### src/rtl/regfile_write_arbiter_pkg.sv
// Shared types and constants for the register-file write-port arbiter.
package wb_arb_pkg;
  typedef enum logic {NORMAL = 1'b0, STALL = 1'b1} state_e;

  localparam logic [1:0] REQ_WB  = 2'd0;
  localparam logic [1:0] REQ_MDU = 2'd1;
  localparam logic [1:0] REQ_DBG = 2'd2;

  localparam int DEF_DATA_W       = 32;
  localparam int DEF_ADDR_W       = 5;
  localparam int DEF_STARVE_LIMIT = 4;
  localparam int CNT_W            = 4;
endpackage

### src/rtl/regfile_write_arbiter_if.sv
// Write-back, MDU and debug write requests in; register-file write port and stall out.
interface regfile_write_arbiter_if
  import wb_arb_pkg::*;
#(
  parameter int DATA_W = DEF_DATA_W,
  parameter int ADDR_W = DEF_ADDR_W
) ();
  logic              wb_we;
  logic [ADDR_W-1:0] wb_addr;
  logic [DATA_W-1:0] wb_data;
  logic              mdu_valid;
  logic [ADDR_W-1:0] mdu_addr;
  logic [DATA_W-1:0] mdu_data;
  logic              mdu_ready;
  logic              dbg_valid;
  logic [ADDR_W-1:0] dbg_addr;
  logic [DATA_W-1:0] dbg_data;
  logic              dbg_ready;
  logic              rf_we;
  logic [ADDR_W-1:0] rf_addr;
  logic [DATA_W-1:0] rf_data;
  logic              stall_pipe;

  modport slave (
    input  wb_we, wb_addr, wb_data,
    input  mdu_valid, mdu_addr, mdu_data,
    input  dbg_valid, dbg_addr, dbg_data,
    output mdu_ready, dbg_ready,
    output rf_we, rf_addr, rf_data, stall_pipe
  );

  modport master (
    output wb_we, wb_addr, wb_data,
    output mdu_valid, mdu_addr, mdu_data,
    output dbg_valid, dbg_addr, dbg_data,
    input  mdu_ready, dbg_ready,
    input  rf_we, rf_addr, rf_data, stall_pipe
  );
endinterface

### src/rtl/regfile_write_arbiter_starve_counter.sv
// Saturating denied-cycle counter; hit flags that the count reaches LIMIT at this edge.
module starve_counter #(
  parameter int LIMIT = 4,
  parameter int CNT_W = 4
) (
  input  logic clk,
  input  logic rst,
  input  logic inc,
  input  logic clr,
  output logic hit
);
  logic [CNT_W-1:0] cnt_q, cnt_d;

  always_comb begin
    cnt_d = cnt_q;
    if (clr)                                cnt_d = '0;
    else if (inc && cnt_q != CNT_W'(LIMIT)) cnt_d = cnt_q + 1'b1;
  end

  // Looking at the next value lets the stall land in the cycle right after the limit is reached.
  assign hit = (cnt_d == CNT_W'(LIMIT));

  always_ff @(posedge clk or posedge rst)
    if (rst) cnt_q <= '0;
    else     cnt_q <= cnt_d;
endmodule

### src/rtl/regfile_write_arbiter.sv
// Single register-file write port shared by write-back (priority), MDU and debug.
module regfile_write_arbiter
  import wb_arb_pkg::*;
#(
  parameter int DATA_W       = DEF_DATA_W,
  parameter int ADDR_W       = DEF_ADDR_W,
  parameter int STARVE_LIMIT = DEF_STARVE_LIMIT
) (
  input  logic                     clk,
  input  logic                     rst,
  regfile_write_arbiter_if.slave   bus
);
  // Secondary requesters as packed vectors: bit 0 = MDU, bit 1 = DBG.
  logic [1:0]        sec_vld, sec_gnt, sec_hit;
  logic              wb_gnt, any_gnt;
  state_e            state_q, state_d;
  logic [1:0]        victim_q, victim_d;
  logic [ADDR_W-1:0] sel_addr, rf_addr_q;
  logic [DATA_W-1:0] sel_data, rf_data_q;
  logic              rf_we_q;

  assign sec_vld = {bus.dbg_valid, bus.mdu_valid};

  for (genvar g = 0; g < 2; g++) begin : g_cnt
    starve_counter #(.LIMIT(STARVE_LIMIT), .CNT_W(CNT_W)) u_cnt (
      .clk (clk),
      .rst (rst),
      .inc (sec_vld[g] & ~sec_gnt[g]),
      .clr (sec_gnt[g] | ~sec_vld[g]),
      .hit (sec_hit[g])
    );
  end

  // Grants are combinational; held off during reset so ready reads 0.
  always_comb begin
    wb_gnt  = 1'b0;
    sec_gnt = '0;
    if (!rst) begin
      if (state_q == STALL) begin
        sec_gnt[0] = sec_vld[0] & (victim_q == REQ_MDU);
        sec_gnt[1] = sec_vld[1] & (victim_q == REQ_DBG);
      end else if (bus.wb_we)  wb_gnt     = 1'b1;
      else if (sec_vld[0])     sec_gnt[0] = 1'b1;
      else                     sec_gnt[1] = sec_vld[1];
    end
  end

  always_comb begin
    state_d  = NORMAL;
    victim_d = victim_q;
    if (state_q == NORMAL && |sec_hit) begin
      state_d  = STALL;
      victim_d = sec_hit[0] ? REQ_MDU : REQ_DBG;
    end
  end

  always_comb begin
    sel_addr = bus.wb_addr;
    sel_data = bus.wb_data;
    if (sec_gnt[0]) begin
      sel_addr = bus.mdu_addr;
      sel_data = bus.mdu_data;
    end else if (sec_gnt[1]) begin
      sel_addr = bus.dbg_addr;
      sel_data = bus.dbg_data;
    end
  end

  assign any_gnt = wb_gnt | (|sec_gnt);

  always_ff @(posedge clk or posedge rst) begin
    if (rst) begin
      state_q   <= NORMAL;
      victim_q  <= REQ_MDU;
      rf_we_q   <= 1'b0;
      rf_addr_q <= '0;
      rf_data_q <= '0;
    end else begin
      state_q  <= state_d;
      victim_q <= victim_d;
      // r0 writes complete the handshake but never reach the register file.
      rf_we_q  <= any_gnt && (sel_addr != '0);
      if (any_gnt) begin
        rf_addr_q <= sel_addr;
        rf_data_q <= sel_data;
      end
    end
  end

  assign bus.mdu_ready  = sec_gnt[0];
  assign bus.dbg_ready  = sec_gnt[1];
  assign bus.stall_pipe = (state_q == STALL);
  assign bus.rf_we      = rf_we_q;
  assign bus.rf_addr    = rf_addr_q;
  assign bus.rf_data    = rf_data_q;
endmodule

### src/flat_wrapper.sv
// flat-port wrapper written by rule: the top's interface ports become plain ports
module regfile_write_arbiter_flat import wb_arb_pkg::*;
#(
  parameter int DATA_W       = DEF_DATA_W,
  parameter int ADDR_W       = DEF_ADDR_W,
  parameter int STARVE_LIMIT = DEF_STARVE_LIMIT
)
  (clk, rst, bus_wb_we, bus_wb_addr, bus_wb_data, bus_mdu_valid, bus_mdu_addr, bus_mdu_data, bus_dbg_valid, bus_dbg_addr, bus_dbg_data, bus_mdu_ready, bus_dbg_ready, bus_rf_we, bus_rf_addr, bus_rf_data, bus_stall_pipe);
  regfile_write_arbiter_if #(.DATA_W(DATA_W), .ADDR_W(ADDR_W)) bus_i ();
  input  logic clk;
  input  logic rst;
  input wire logic [$bits(bus_i.wb_we)-1:0] bus_wb_we;
  input wire logic [$bits(bus_i.wb_addr)-1:0] bus_wb_addr;
  input wire logic [$bits(bus_i.wb_data)-1:0] bus_wb_data;
  input wire logic [$bits(bus_i.mdu_valid)-1:0] bus_mdu_valid;
  input wire logic [$bits(bus_i.mdu_addr)-1:0] bus_mdu_addr;
  input wire logic [$bits(bus_i.mdu_data)-1:0] bus_mdu_data;
  input wire logic [$bits(bus_i.dbg_valid)-1:0] bus_dbg_valid;
  input wire logic [$bits(bus_i.dbg_addr)-1:0] bus_dbg_addr;
  input wire logic [$bits(bus_i.dbg_data)-1:0] bus_dbg_data;
  output wire logic [$bits(bus_i.mdu_ready)-1:0] bus_mdu_ready;
  output wire logic [$bits(bus_i.dbg_ready)-1:0] bus_dbg_ready;
  output wire logic [$bits(bus_i.rf_we)-1:0] bus_rf_we;
  output wire logic [$bits(bus_i.rf_addr)-1:0] bus_rf_addr;
  output wire logic [$bits(bus_i.rf_data)-1:0] bus_rf_data;
  output wire logic [$bits(bus_i.stall_pipe)-1:0] bus_stall_pipe;
  assign bus_i.wb_we = bus_wb_we;
  assign bus_i.wb_addr = bus_wb_addr;
  assign bus_i.wb_data = bus_wb_data;
  assign bus_i.mdu_valid = bus_mdu_valid;
  assign bus_i.mdu_addr = bus_mdu_addr;
  assign bus_i.mdu_data = bus_mdu_data;
  assign bus_i.dbg_valid = bus_dbg_valid;
  assign bus_i.dbg_addr = bus_dbg_addr;
  assign bus_i.dbg_data = bus_dbg_data;
  assign bus_mdu_ready = bus_i.mdu_ready;
  assign bus_dbg_ready = bus_i.dbg_ready;
  assign bus_rf_we = bus_i.rf_we;
  assign bus_rf_addr = bus_i.rf_addr;
  assign bus_rf_data = bus_i.rf_data;
  assign bus_stall_pipe = bus_i.stall_pipe;
  regfile_write_arbiter #(.DATA_W(DATA_W), .ADDR_W(ADDR_W), .STARVE_LIMIT(STARVE_LIMIT)) u_core (.clk(clk), .rst(rst), .bus(bus_i));
endmodule
### config.mk
export PLATFORM = asap7
export DESIGN_NAME = regfile_write_arbiter_flat
export DESIGN_NICKNAME = d
export VERILOG_FILES = /design/src/rtl/regfile_write_arbiter_pkg.sv /design/src/rtl/regfile_write_arbiter_if.sv /design/src/rtl/regfile_write_arbiter_starve_counter.sv /design/src/rtl/regfile_write_arbiter.sv /design/src/flat_wrapper.sv
export SDC_FILE = /design/constraint.sdc
export NUM_CORES = 1
export LEC_CHECK = 0
export ABC_AREA = 1
export BUFFER_PORTS_ARGS = -buffer_cell BUFx2_ASAP7_75t_R
export CAP_MARGIN = 20
export CORE_MARGIN = 1
export CORE_UTILIZATION = 45
export CORNER = TC
export DETAILED_ROUTE_END_ITERATION = 6
export GPL_TIMING_DRIVEN = 0
export PLACE_DENSITY = 0.81
export RECOVER_POWER = 25
export REMOVE_ABC_BUFFERS = 1
export SYNTH_ARGS = -nofsm -noshare
export SYNTH_HDL_FRONTEND = slang
export SYNTH_SLANG_ARGS = --single-unit
### constraint.sdc
# times in ps, capacitances in fF
create_clock -name clk -period 360 [get_ports clk]
set_clock_uncertainty 15 [all_clocks]
set_input_delay 18 -clock clk [delete_from_list [all_inputs] [get_ports clk]]
set_output_delay 18 -clock clk [all_outputs]
set_load 2 [all_outputs]
### asap7_excerpts/config.mk
# Excerpt of asap7/config.mk
# A value set with ?= is a default, which the design's own settings replace.
export DONT_USE_CELLS          = *x1p*_ASAP7* *xp*_ASAP7*
export DONT_USE_CELLS          += SDF* ICG*
export IO_PLACER_H             ?= M4
export IO_PLACER_V             ?= M5
export PLACE_DENSITY ?= 0.60
export MIN_ROUTING_LAYER       ?= M2
export MIN_CLK_ROUTING_LAYER   ?= M4
export MAX_ROUTING_LAYER       ?= M7
### asap7_excerpts/tech.lef
# Excerpt of asap7/lef/asap7_tech_1x_201209.lef
LAYER M1
  TYPE ROUTING ;
  DIRECTION VERTICAL ;
  PITCH 0.036 ;
  WIDTH 0.018 ;
END M1
LAYER M2
  TYPE ROUTING ;
  DIRECTION HORIZONTAL ;
  WIDTH 0.018 ;
  PITCH 0.045 0.036 ;
END M2
LAYER M3
  TYPE ROUTING ;
  DIRECTION VERTICAL ;
  PITCH 0.036 ;
  WIDTH 0.018 ;
END M3
LAYER M4
  TYPE ROUTING ;
  DIRECTION HORIZONTAL ;
  PITCH 0.048 ;
  WIDTH 0.024 ;
END M4
LAYER M5
  TYPE ROUTING ;
  DIRECTION VERTICAL ;
  PITCH 0.048 ;
  WIDTH 0.024 ;
END M5
LAYER M6
  TYPE ROUTING ;
  DIRECTION HORIZONTAL ;
  PITCH 0.064 ;
  WIDTH 0.032 ;
END M6
LAYER M7
  TYPE ROUTING ;
  DIRECTION VERTICAL ;
  PITCH 0.064 ;
  WIDTH 0.032 ;
  TYPE ROUTING ;
  DIRECTION VERTICAL ;
END M7
# Excerpt of asap7/lef/asap7sc7p5t_28_R_1x_220121a.lef
SITE asap7sc7p5t
  CLASS CORE ;
  SIZE 0.054 BY 0.270 ;
END asap7sc7p5t
### asap7_excerpts/setRC.tcl
# Excerpt of asap7/setRC.tcl
# Resistance in kohm and capacitance in fF, per um of wire. Final timing uses extracted values instead.
set_layer_rc -layer M2 -resistance 4.62311E-02 -capacitance 1.84542E-01
set_layer_rc -layer M3 -resistance 3.63251E-02 -capacitance 1.53955E-01
set_layer_rc -layer M4 -resistance 2.03083E-02 -capacitance 1.89434E-01
set_layer_rc -layer M5 -resistance 1.93005E-02 -capacitance 1.71593E-01
set_layer_rc -layer M6 -resistance 1.18619E-02 -capacitance 1.76146E-01
set_layer_rc -layer M7 -resistance 1.25311E-02 -capacitance 1.47030E-01
set_wire_rc -signal -resistance 3.23151E-02 -capacitance 1.73323E-01
set_wire_rc -clock -resistance 5.13971E-02 -capacitance 1.44549E-01
### asap7_excerpts/cells.lib
/* Parts of the Liberty data used for synthesis and timing (excerpt, values as in the source).
   Cells: for some kinds of gate, the type with the most total area after synthesis. It also covers
   part of the worst setup path after synthesis. Some of that path's arcs have their delay table,
   with only the index points near the path's slews and loads. Of an arc's conditions, only those
   that set its delay on the path are kept. Units and nominal conditions, the same in each file, are
   given once. Other cells, attributes and tables are omitted. */
/* asap7/lib/NLDM/asap7sc7p5t_INVBUF_RVT_TT_nldm_220122.lib.gz */
library (asap7sc7p5t_INVBUF_RVT_TT_nldm_211120) {
  delay_model : table_lookup;
  capacitive_load_unit (1,ff);
  leakage_power_unit : "1pW";
  time_unit : "1ps";
  voltage_unit : "1V";
  nom_temperature : 25;
  nom_voltage : 0.7;
  operating_conditions (PVT_0P7V_25C) {
    process : 1;
    temperature : 25;
    voltage : 0.7;
  }
  lu_table_template (delay_template_7x7_x1) {
    variable_1 : input_net_transition;
    variable_2 : total_output_net_capacitance;
  }
  cell (BUFx4f_ASAP7_75t_R) {
    area : 0.11664;
    pin (Y) {
      direction : output;
      function : "A";
      timing () {
        related_pin : "A";
        timing_sense : positive_unate;
        timing_type : combinational;
        cell_rise (delay_template_7x7_x1) {
          index_1 ("10, 20, 40");
          index_2 ("11.52, 23.04");
          values ( \
            "27.5154, 39.1462", \
            "30.7449, 42.3014", \
            "36.0322, 47.7255" \
          );
        }
      }
    }
    pin (A) {
      direction : input;
      capacitance : 1.00419;
    }
  }
  cell (INVx1_ASAP7_75t_R) {
    area : 0.04374;
    pin (Y) {
      direction : output;
      function : "!A";
      timing () {
        related_pin : "A";
        timing_sense : negative_unate;
        timing_type : combinational;
        cell_rise (delay_template_7x7_x1) {
          index_1 ("5, 10");
          index_2 ("23.04, 46.08");
          values ( \
            "95.0852, 185.841", \
            "96.774, 187.526" \
          );
        }
      }
    }
    pin (A) {
      direction : input;
      capacitance : 0.619928;
    }
  }
}
/* asap7/lib/NLDM/asap7sc7p5t_OA_RVT_TT_nldm_211120.lib.gz */
library (asap7sc7p5t_OA_RVT_TT_nldm_211120) {
  lu_table_template (delay_template_7x7_x1) {
    variable_1 : input_net_transition;
    variable_2 : total_output_net_capacitance;
  }
  cell (OAI21x1_ASAP7_75t_R) {
    area : 0.11664;
    pin (Y) {
      direction : output;
      function : "(!A1 * !A2) + (!B)";
      timing () {
        related_pin : "B";
        timing_sense : negative_unate;
        timing_type : combinational;
        when : "(!A1 * A2)";
        cell_fall (delay_template_7x7_x1) {
          index_1 ("10, 20, 40, 80");
          index_2 ("0.72, 1.44, 2.88, 5.76");
          values ( \
            "9.81541, 11.8825, 16.1018, 24.424", \
            "12.418, 15.0063, 19.373, 27.5656", \
            "15.9785, 19.4435, 25.0625, 34.3845", \
            "20.6534, 25.3402, 32.9824, 45.1841" \
          );
        }
      }
    }
    pin (A1) {
      direction : input;
      capacitance : 1.1124;
    }
    pin (A2) {
      direction : input;
      capacitance : 0.952497;
    }
    pin (B) {
      direction : input;
      capacitance : 1.25069;
    }
  }
  cell (OAI22x1_ASAP7_75t_R) {
    area : 0.1458;
    leakage_power () {
      value : 175.944;
    }
    pin (Y) {
      direction : output;
      function : "(!A1 * !A2) + (!B1 * !B2)";
    }
    pin (A1) {
      direction : input;
      capacitance : 1.07027;
    }
    pin (A2) {
      direction : input;
      capacitance : 1.2082;
    }
    pin (B1) {
      direction : input;
      capacitance : 0.978748;
    }
    pin (B2) {
      direction : input;
      capacitance : 1.12179;
    }
  }
}
/* asap7/lib/NLDM/asap7sc7p5t_SEQ_RVT_TT_nldm_220123.lib */
library (asap7sc7p5t_SEQ_RVT_TT_nldm_220123) {
  cell (DFFASRHQNx1_ASAP7_75t_R) {
    area : 0.37908;
    leakage_power () {
      value : 288.555;
    }
    pin (QN) {
      direction : output;
      function : "IQN";
    }
    pin (CLK) {
      direction : input;
      capacitance : 0.462899;
    }
    pin (D) {
      direction : input;
      capacitance : 0.561679;
    }
    pin (RESETN) {
      direction : input;
      capacitance : 0.73979;
    }
    pin (SETN) {
      direction : input;
      capacitance : 1.07945;
    }
    ff (IQN,IQNN) {
      clear : "!SETN";
      clocked_on : "CLK";
      next_state : "!D";
      preset : "!RESETN";
    }
  }
}
/* asap7/lib/NLDM/asap7sc7p5t_SIMPLE_RVT_TT_nldm_211120.lib.gz */
library (asap7sc7p5t_SIMPLE_RVT_TT_nldm_211120) {
  lu_table_template (delay_template_7x7_x1) {
    variable_1 : input_net_transition;
    variable_2 : total_output_net_capacitance;
  }
  cell (AND2x2_ASAP7_75t_R) {
    area : 0.08748;
    pin (Y) {
      direction : output;
      function : "(A * B)";
      timing () {
        related_pin : "B";
        timing_sense : positive_unate;
        timing_type : combinational;
        cell_rise (delay_template_7x7_x1) {
          index_1 ("80, 160, 320");
          index_2 ("1.44, 2.88, 5.76");
          values ( \
            "35.9253, 39.6315, 46.0417", \
            "44.7857, 48.6958, 55.1477", \
            "55.5272, 59.9823, 66.7524" \
          );
        }
      }
    }
    pin (A) {
      direction : input;
      capacitance : 0.483326;
    }
    pin (B) {
      direction : input;
      capacitance : 0.526322;
    }
  }
  cell (AND3x1_ASAP7_75t_R) {
    area : 0.08748;
    leakage_power () {
      value : 100.76;
    }
    pin (Y) {
      direction : output;
      function : "(A * B * C)";
    }
    pin (A) {
      direction : input;
      capacitance : 0.589755;
    }
    pin (B) {
      direction : input;
      capacitance : 0.553015;
    }
    pin (C) {
      direction : input;
      capacitance : 0.55229;
    }
  }
  cell (NAND2x1_ASAP7_75t_R) {
    area : 0.08748;
    leakage_power () {
      value : 91.2355;
    }
    pin (Y) {
      direction : output;
      function : "(!A) + (!B)";
    }
    pin (A) {
      direction : input;
      capacitance : 0.990183;
    }
    pin (B) {
      direction : input;
      capacitance : 0.990331;
    }
  }
}
Use of the excerpt's cells after synthesis.
Cells by type: DFFASRHQNx1 (count 49, area 18.575 um^2); NAND2x1 (count 79, area 6.911 um^2); OAI22x1 (count 32, area 4.666 um^2); OAI21x1 (count 38, area 4.432 um^2); AND3x1 (count 34, area 2.974 um^2); INVx1 (count 52, area 2.274 um^2); AND2x2 (count 5, area 0.437 um^2); BUFx4f (count 2, area 0.233 um^2); other types (18) (count 78, area 8.238 um^2); all cells (count 369, area 48.741 um^2).

Slew, load and delay along the worst setup path after synthesis. OpenSTA, ideal clock, no wires.

Kind: in2reg. Input arrival: 18.0 ps.

Arcs: INVx1 (timing arc A->Y, edge in and out fall->rise, input transition 0.0 ps, fanout 50, load 37.11 fF, cell delay 148.8 ps); AND2x2 (timing arc B->Y, edge in and out rise->rise, input transition 324.8 ps, fanout 2, load 1.87 fF, cell delay 57.2 ps); OAI21x1 (timing arc B->Y, edge in and out rise->fall, input transition 21.9 ps, fanout 5, load 3.64 fF, cell delay 22.1 ps); NAND2x1 (timing arc A->Y, edge in and out fall->rise, input transition 29.4 ps, fanout 3, load 1.70 fF, cell delay 23.0 ps); BUFx3 (timing arc A->Y, edge in and out rise->rise, input transition 25.8 ps, fanout 10, load 8.70 fF, cell delay 32.5 ps); BUFx4f (timing arc A->Y, edge in and out rise->rise, input transition 29.6 ps, fanout 10, load 12.49 fF, cell delay 34.3 ps); OAI21x1 (timing arc B->Y, edge in and out rise->fall, input transition 31.5 ps, fanout 1, load 1.07 fF, cell delay 16.0 ps); OAI22x1 (timing arc A1->Y, edge in and out fall->rise, input transition 17.5 ps, fanout 1, load 0.56 fF, cell delay 12.6 ps).

Arrival: 364.4 ps. Required time: 318.2 ps. Setup slack: -46.2 ps.

==> results by stage <==
Status:
- The flow ran to the end, and the final reports show no timing, DRC or antenna violations.

Clocking:
- The TritonCTS clock tree is built.
- After clock tree synthesis, the clock-pin slew on the worst setup and hold paths is 43 ps.
- At the later pin of the worst-skew pair, clock insertion delay measures 57 ps.
- CTS saw 49 sinks.
- The maximum level of the CTS H-tree is 2.
- The clock buffer count from CTS is 5.
- The maximum buffer depth of the clock tree is 2.
- The cell sitting at the root of the clock tree is a BUFx2_ASAP7_75t_R.

Synthesis:
- By area the synthesized netlist is led by DFFASRHQNx1_ASAP7_75t_R, NAND2x1_ASAP7_75t_R, OAI22x1_ASAP7_75t_R, OAI21x1_ASAP7_75t_R, AND3x1_ASAP7_75t_R.
- The count of different cell masters after synthesis is 26.
- For this run, the register share of the synthesized area comes to 0.3811.
- The synthesized design spends more area on one cell type than any other, namely DFFASRHQNx1_ASAP7_75t_R.
- The cell count after synthesis is 369.
- The share of synthesized area in the top cell type comes to 0.3811.
- In this run the mean area of a mapped cell was 0.1321 µm².
- In this run the cell area of the synthesized design comes to 48.74 µm².
- For this run, the number of Yosys warnings is 1.
- The flip-flop and latch count after synthesis is 49.

GRT:
- The first global-routing pass estimated 2086 µm of wire.
- The pin count of the biggest net entering global routing is 68.
- For this run, the total global-route usage over all layers was measured as 0.1034.
- For this run the aggregate overflow at the end of global routing stands at 0.
- The number of global-route vias before repair is 4,741.

Route:
- The topmost layer with routed signal wires is M5.
- The number of routed nets with antenna violations is 0.
- Before antenna repair, the detailed router went through 4 iterations.
- The length of routed M3 wiring is 890 µm.
- Dividing the detail-routed wire length by the instance count gives 1.843 µm.
- Summed over all nets, wire length on M4 after detailed routing comes to 180 µm.
- The M2 routed wirelength after detailed routing is 466 µm.
- The mean number of vias per cell is 5.975.
- The aggregate routed wire length is 1633 µm.
- For this block, the via count after detailed routing is 5,294.
- The final routed DRC violation total is 0.
- The first routing iteration left 87 violations.

Power:
- For this design the static power due to leakage is 64.03 nW.
- The power per standard cell area is 6503 mW/mm².
- Across the VDD grid, the largest voltage drop is 3.244 mV.
- The overall power after layout is 0.5446 mW.

Setup path:
- The most frequent cell on the critical path is BUFx6f_ASAP7_75t_R.
- STA classifies the critical path endpoint as a register.
- The worst setup path is launched from a register.
- STA puts the critical path data required time at 383 ps.
- The signal on the critical path passes through BUFx3, INVx4, NAND3x1, INVx1, OAI21x1, BUFx6f, BUFx6f, BUFx10, NAND2x1, AND3x1, OAI22x1.
- The largest individual stage delay along the critical path comes from the cell DFFASRHQNx1_ASAP7_75t_R.
- Data arrives at the worst endpoint at 376 ps.
- Along the worst path, the maximum fanout reaches 13.
- The gate family responsible for the most delay along the worst path is buffers and inverters.
- The buffering stage count on the worst path with inverters included is 6.
- The critical path's largest stage delay is 73 ps.
- The critical path in this run is classified as register to register.

Floorplan:
- The vertical extent of the die is 12.41 µm.
- The total area inside the core boundary comes to 106.4 µm².
- During I/O placement, the number of pins put on the boundary was 157.
- The chip width is 12.41 µm.
- The row count is 38.
- For this configuration, the core starts out at a cell density of 0.4582.
- The die outline area is 153.9 µm².

Finish:
- For this run, the post-layout net count is 925.
- The number of antenna diodes in the final layout is 0.
- The finished layout holds 886 standard cells, fillers aside.
- Compared with the post-synthesis result, the final layout area differs by 71.82%.
- Of the cells placed in the final design, the portion with a size suffix greater than 1 is 0.5420.
- The final core area utilization is 0.7873.

Timing:
- The final hold violation count came to 0.
- The max-slew headroom at the worst pin is 0.7018.
- Setup repair after global routing could not meet its margin everywhere.
- The summed negative setup slack over all endpoints is 0 ps.
- At the pin with the least slew margin, the transition time is 95.41 ps.
- Dividing the final minimum period by the clock period gives 0.9808.
- Setup violations remaining at the end of the flow were counted as 0.
- The final period demand of the worst path is 353.1 ps.
- The maximum operating frequency is 2832 MHz.
- The number of max-slew violations in the final report is 0.
- The worst hold slack across all endpoints is 0.7329 ps.

Job:
- The number of violations of the max-capacitance limit is 0.

Placed design:
- Input and output buffers added on the ports amount to 156.
- The final weighted congestion in routability-driven placement is 0.5376.
- The total half-perimeter wirelength after legalization and detailed placement is 879.3 µm.
- Once placement completed, the tool counted placed cells totaling 639.

Hold path:
- The path class of the tightest hold or removal check is input pin to register.
[cells by family (layout without fill, tap and decap cells)]
logic type	Yosys count	count (layout)	synth area share
other cells	1	49	0.0008974
buf+inv	78	471	0.09333
simple gates	144	144	0.2698
compound gates	91	91	0.2351
xor+xnor	6	6	0.01974
flops	49	49	0.3811
[worst register-to-register path, delay by kind of cell, from the launching register on]
family	cells	stage delay [ps]
buffers and inverters	6	152
and+or+nand+nor	3	57
AOI/OAI and AO/OA	2	38
DFF	1	73
[worst paths after layout]
check	depth (start not counted)	start	end	slack, ps
max	11	u_core.bus.stall_pipe	u_core.bus.rf_data[19]	7
min	6	bus_wb_addr[2]	u_core.bus.rf_we	0.7
max reg2reg	11	u_core.bus.stall_pipe	u_core.bus.rf_data[19]	7
min reg2reg	1	u_core.bus.rf_data[30]	u_core.bus.rf_data[30]	41
max in group asynchronous	6	rst	u_core.victim_q[0]	267
min in group asynchronous	6	rst	u_core.bus.rf_data[16]	16
[where the power goes]
group | switching (mW) | internal, mW | leakage (nW) | total [mW]
registers | 0.0271 | 0.172 | 8.28 | 0.199
clock network | 0.0502 | 0.0223 | 0.546 | 0.0725
logic | 0.130 | 0.143 | 55.2 | 0.273
[cell usage after synthesis]
master and count:
AO21x1_ASAP7_75t_R 5, NOR2x2_ASAP7_75t_R 2, NOR3x1_ASAP7_75t_R 2, AND3x1_ASAP7_75t_R 34
XOR2x2_ASAP7_75t_R 4, OAI22x1_ASAP7_75t_R 32, XNOR2x2_ASAP7_75t_R 2, OA21x2_ASAP7_75t_R 2
OA22x2_ASAP7_75t_R 1, BUFx3_ASAP7_75t_R 9, DFFASRHQNx1_ASAP7_75t_R 49, OAI21x1_ASAP7_75t_R 38
AOI21x1_ASAP7_75t_R 11, BUFx2_ASAP7_75t_R 11, NAND2x1_ASAP7_75t_R 79, BUFx4f_ASAP7_75t_R 2
BUFx6f_ASAP7_75t_R 2, AOI22x1_ASAP7_75t_R 2, INVx4_ASAP7_75t_R 1, NOR2x1_ASAP7_75t_R 17
NAND3x1_ASAP7_75t_R 4, INVx3_ASAP7_75t_R 1, INVx1_ASAP7_75t_R 52, OR2x2_ASAP7_75t_R 1
AND2x2_ASAP7_75t_R 5, TIEHIx1_ASAP7_75t_R 1
[through the flow]
| step | area [µm²] | setup WS, ps |
|---|---|---|
| floorplan | 48.73 | -563.2 |
| global placement | 62.31 | -745.5 |
| detailed placement | 65.01 | -152.9 |
| CTS | 75.80 | 1.917 |
| global route | 83.75 | -4.568 |
| finish | 83.75 | 6.906 |
[what timing repair did]
item                                    CTS  global route
setup buffers                             4             6
endpoints found under the hold margin    69            34
hold buffers                            133            95
gates cloned                              0             2
pin swaps                                 2             0
endpoints found under the setup margin   41            30
gates resized for setup                   5            14
[layer usage]
metal / track usage / vias up
M3: 0.2278 / 403
M2: 0.2009 / 2778
M1: - / 2024
M5: 0.03593 / 0
M6: 0 / 0
M4: 0.03921 / 89
M7: 0 / -
[registers in the layout, summed over array words and instances, names as in the netlist]
name / flops
u_core.victim_q: 2
u_core.bus.stall_pipe: 1
u_core.bus.rf_addr: 5
u_core.g_cnt.u_cnt.cnt_q: 8
u_core.bus.rf_data: 32
u_core.bus.rf_we: 1
[cell type report]
| cell class | instances | area [µm²] |
|---|---|---|
| Timing Repair Buffer | 408 | 31.84 |
| Multi-Input combinational cell | 241 | 25.75 |
| Fill cell | 449 | 22.63 |
| Sequential cell | 49 | 18.57 |
| Inverter | 54 | 2.552 |
| Tap cell | 76 | 2.216 |
| Tie cell | 49 | 2.143 |
| Clock buffer | 8 | 0.5832 |
| Timing Repair inverter | 1 | 0.08748 |
[cells in the final DEF (no fill, tap or decap), types with 2 or more instances in the layout]
cell type                netlist  layout
BUFx12f_ASAP7_75t_R            0       3
TIEHIx1_ASAP7_75t_R            1      49
BUFx6f_ASAP7_75t_R             2       7
NAND2x2_ASAP7_75t_R            0       3
NAND2x1_ASAP7_75t_R           79      76
DFFASRHQNx1_ASAP7_75t_R       49      49
AOI21x1_ASAP7_75t_R           11      11
NOR3x1_ASAP7_75t_R             2       2
NAND3x1_ASAP7_75t_R            4       4
AND3x1_ASAP7_75t_R            34      34
BUFx3_ASAP7_75t_R              9       8
OA21x2_ASAP7_75t_R             2       2
INVx4_ASAP7_75t_R              1       2
AO21x1_ASAP7_75t_R             5       5
NOR2x1_ASAP7_75t_R            17      17
OAI21x1_ASAP7_75t_R           38      38
OAI22x1_ASAP7_75t_R           32      32
NOR2x2_ASAP7_75t_R             2       2
BUFx10_ASAP7_75t_R             0       5
AOI22x1_ASAP7_75t_R            2       2
AND2x2_ASAP7_75t_R             5       5
BUFx2_ASAP7_75t_R             11     392
INVx1_ASAP7_75t_R             52      52
XNOR2x2_ASAP7_75t_R            2       2
XOR2x2_ASAP7_75t_R             4       4
Note: power is estimated with default switching activity, not from simulation.
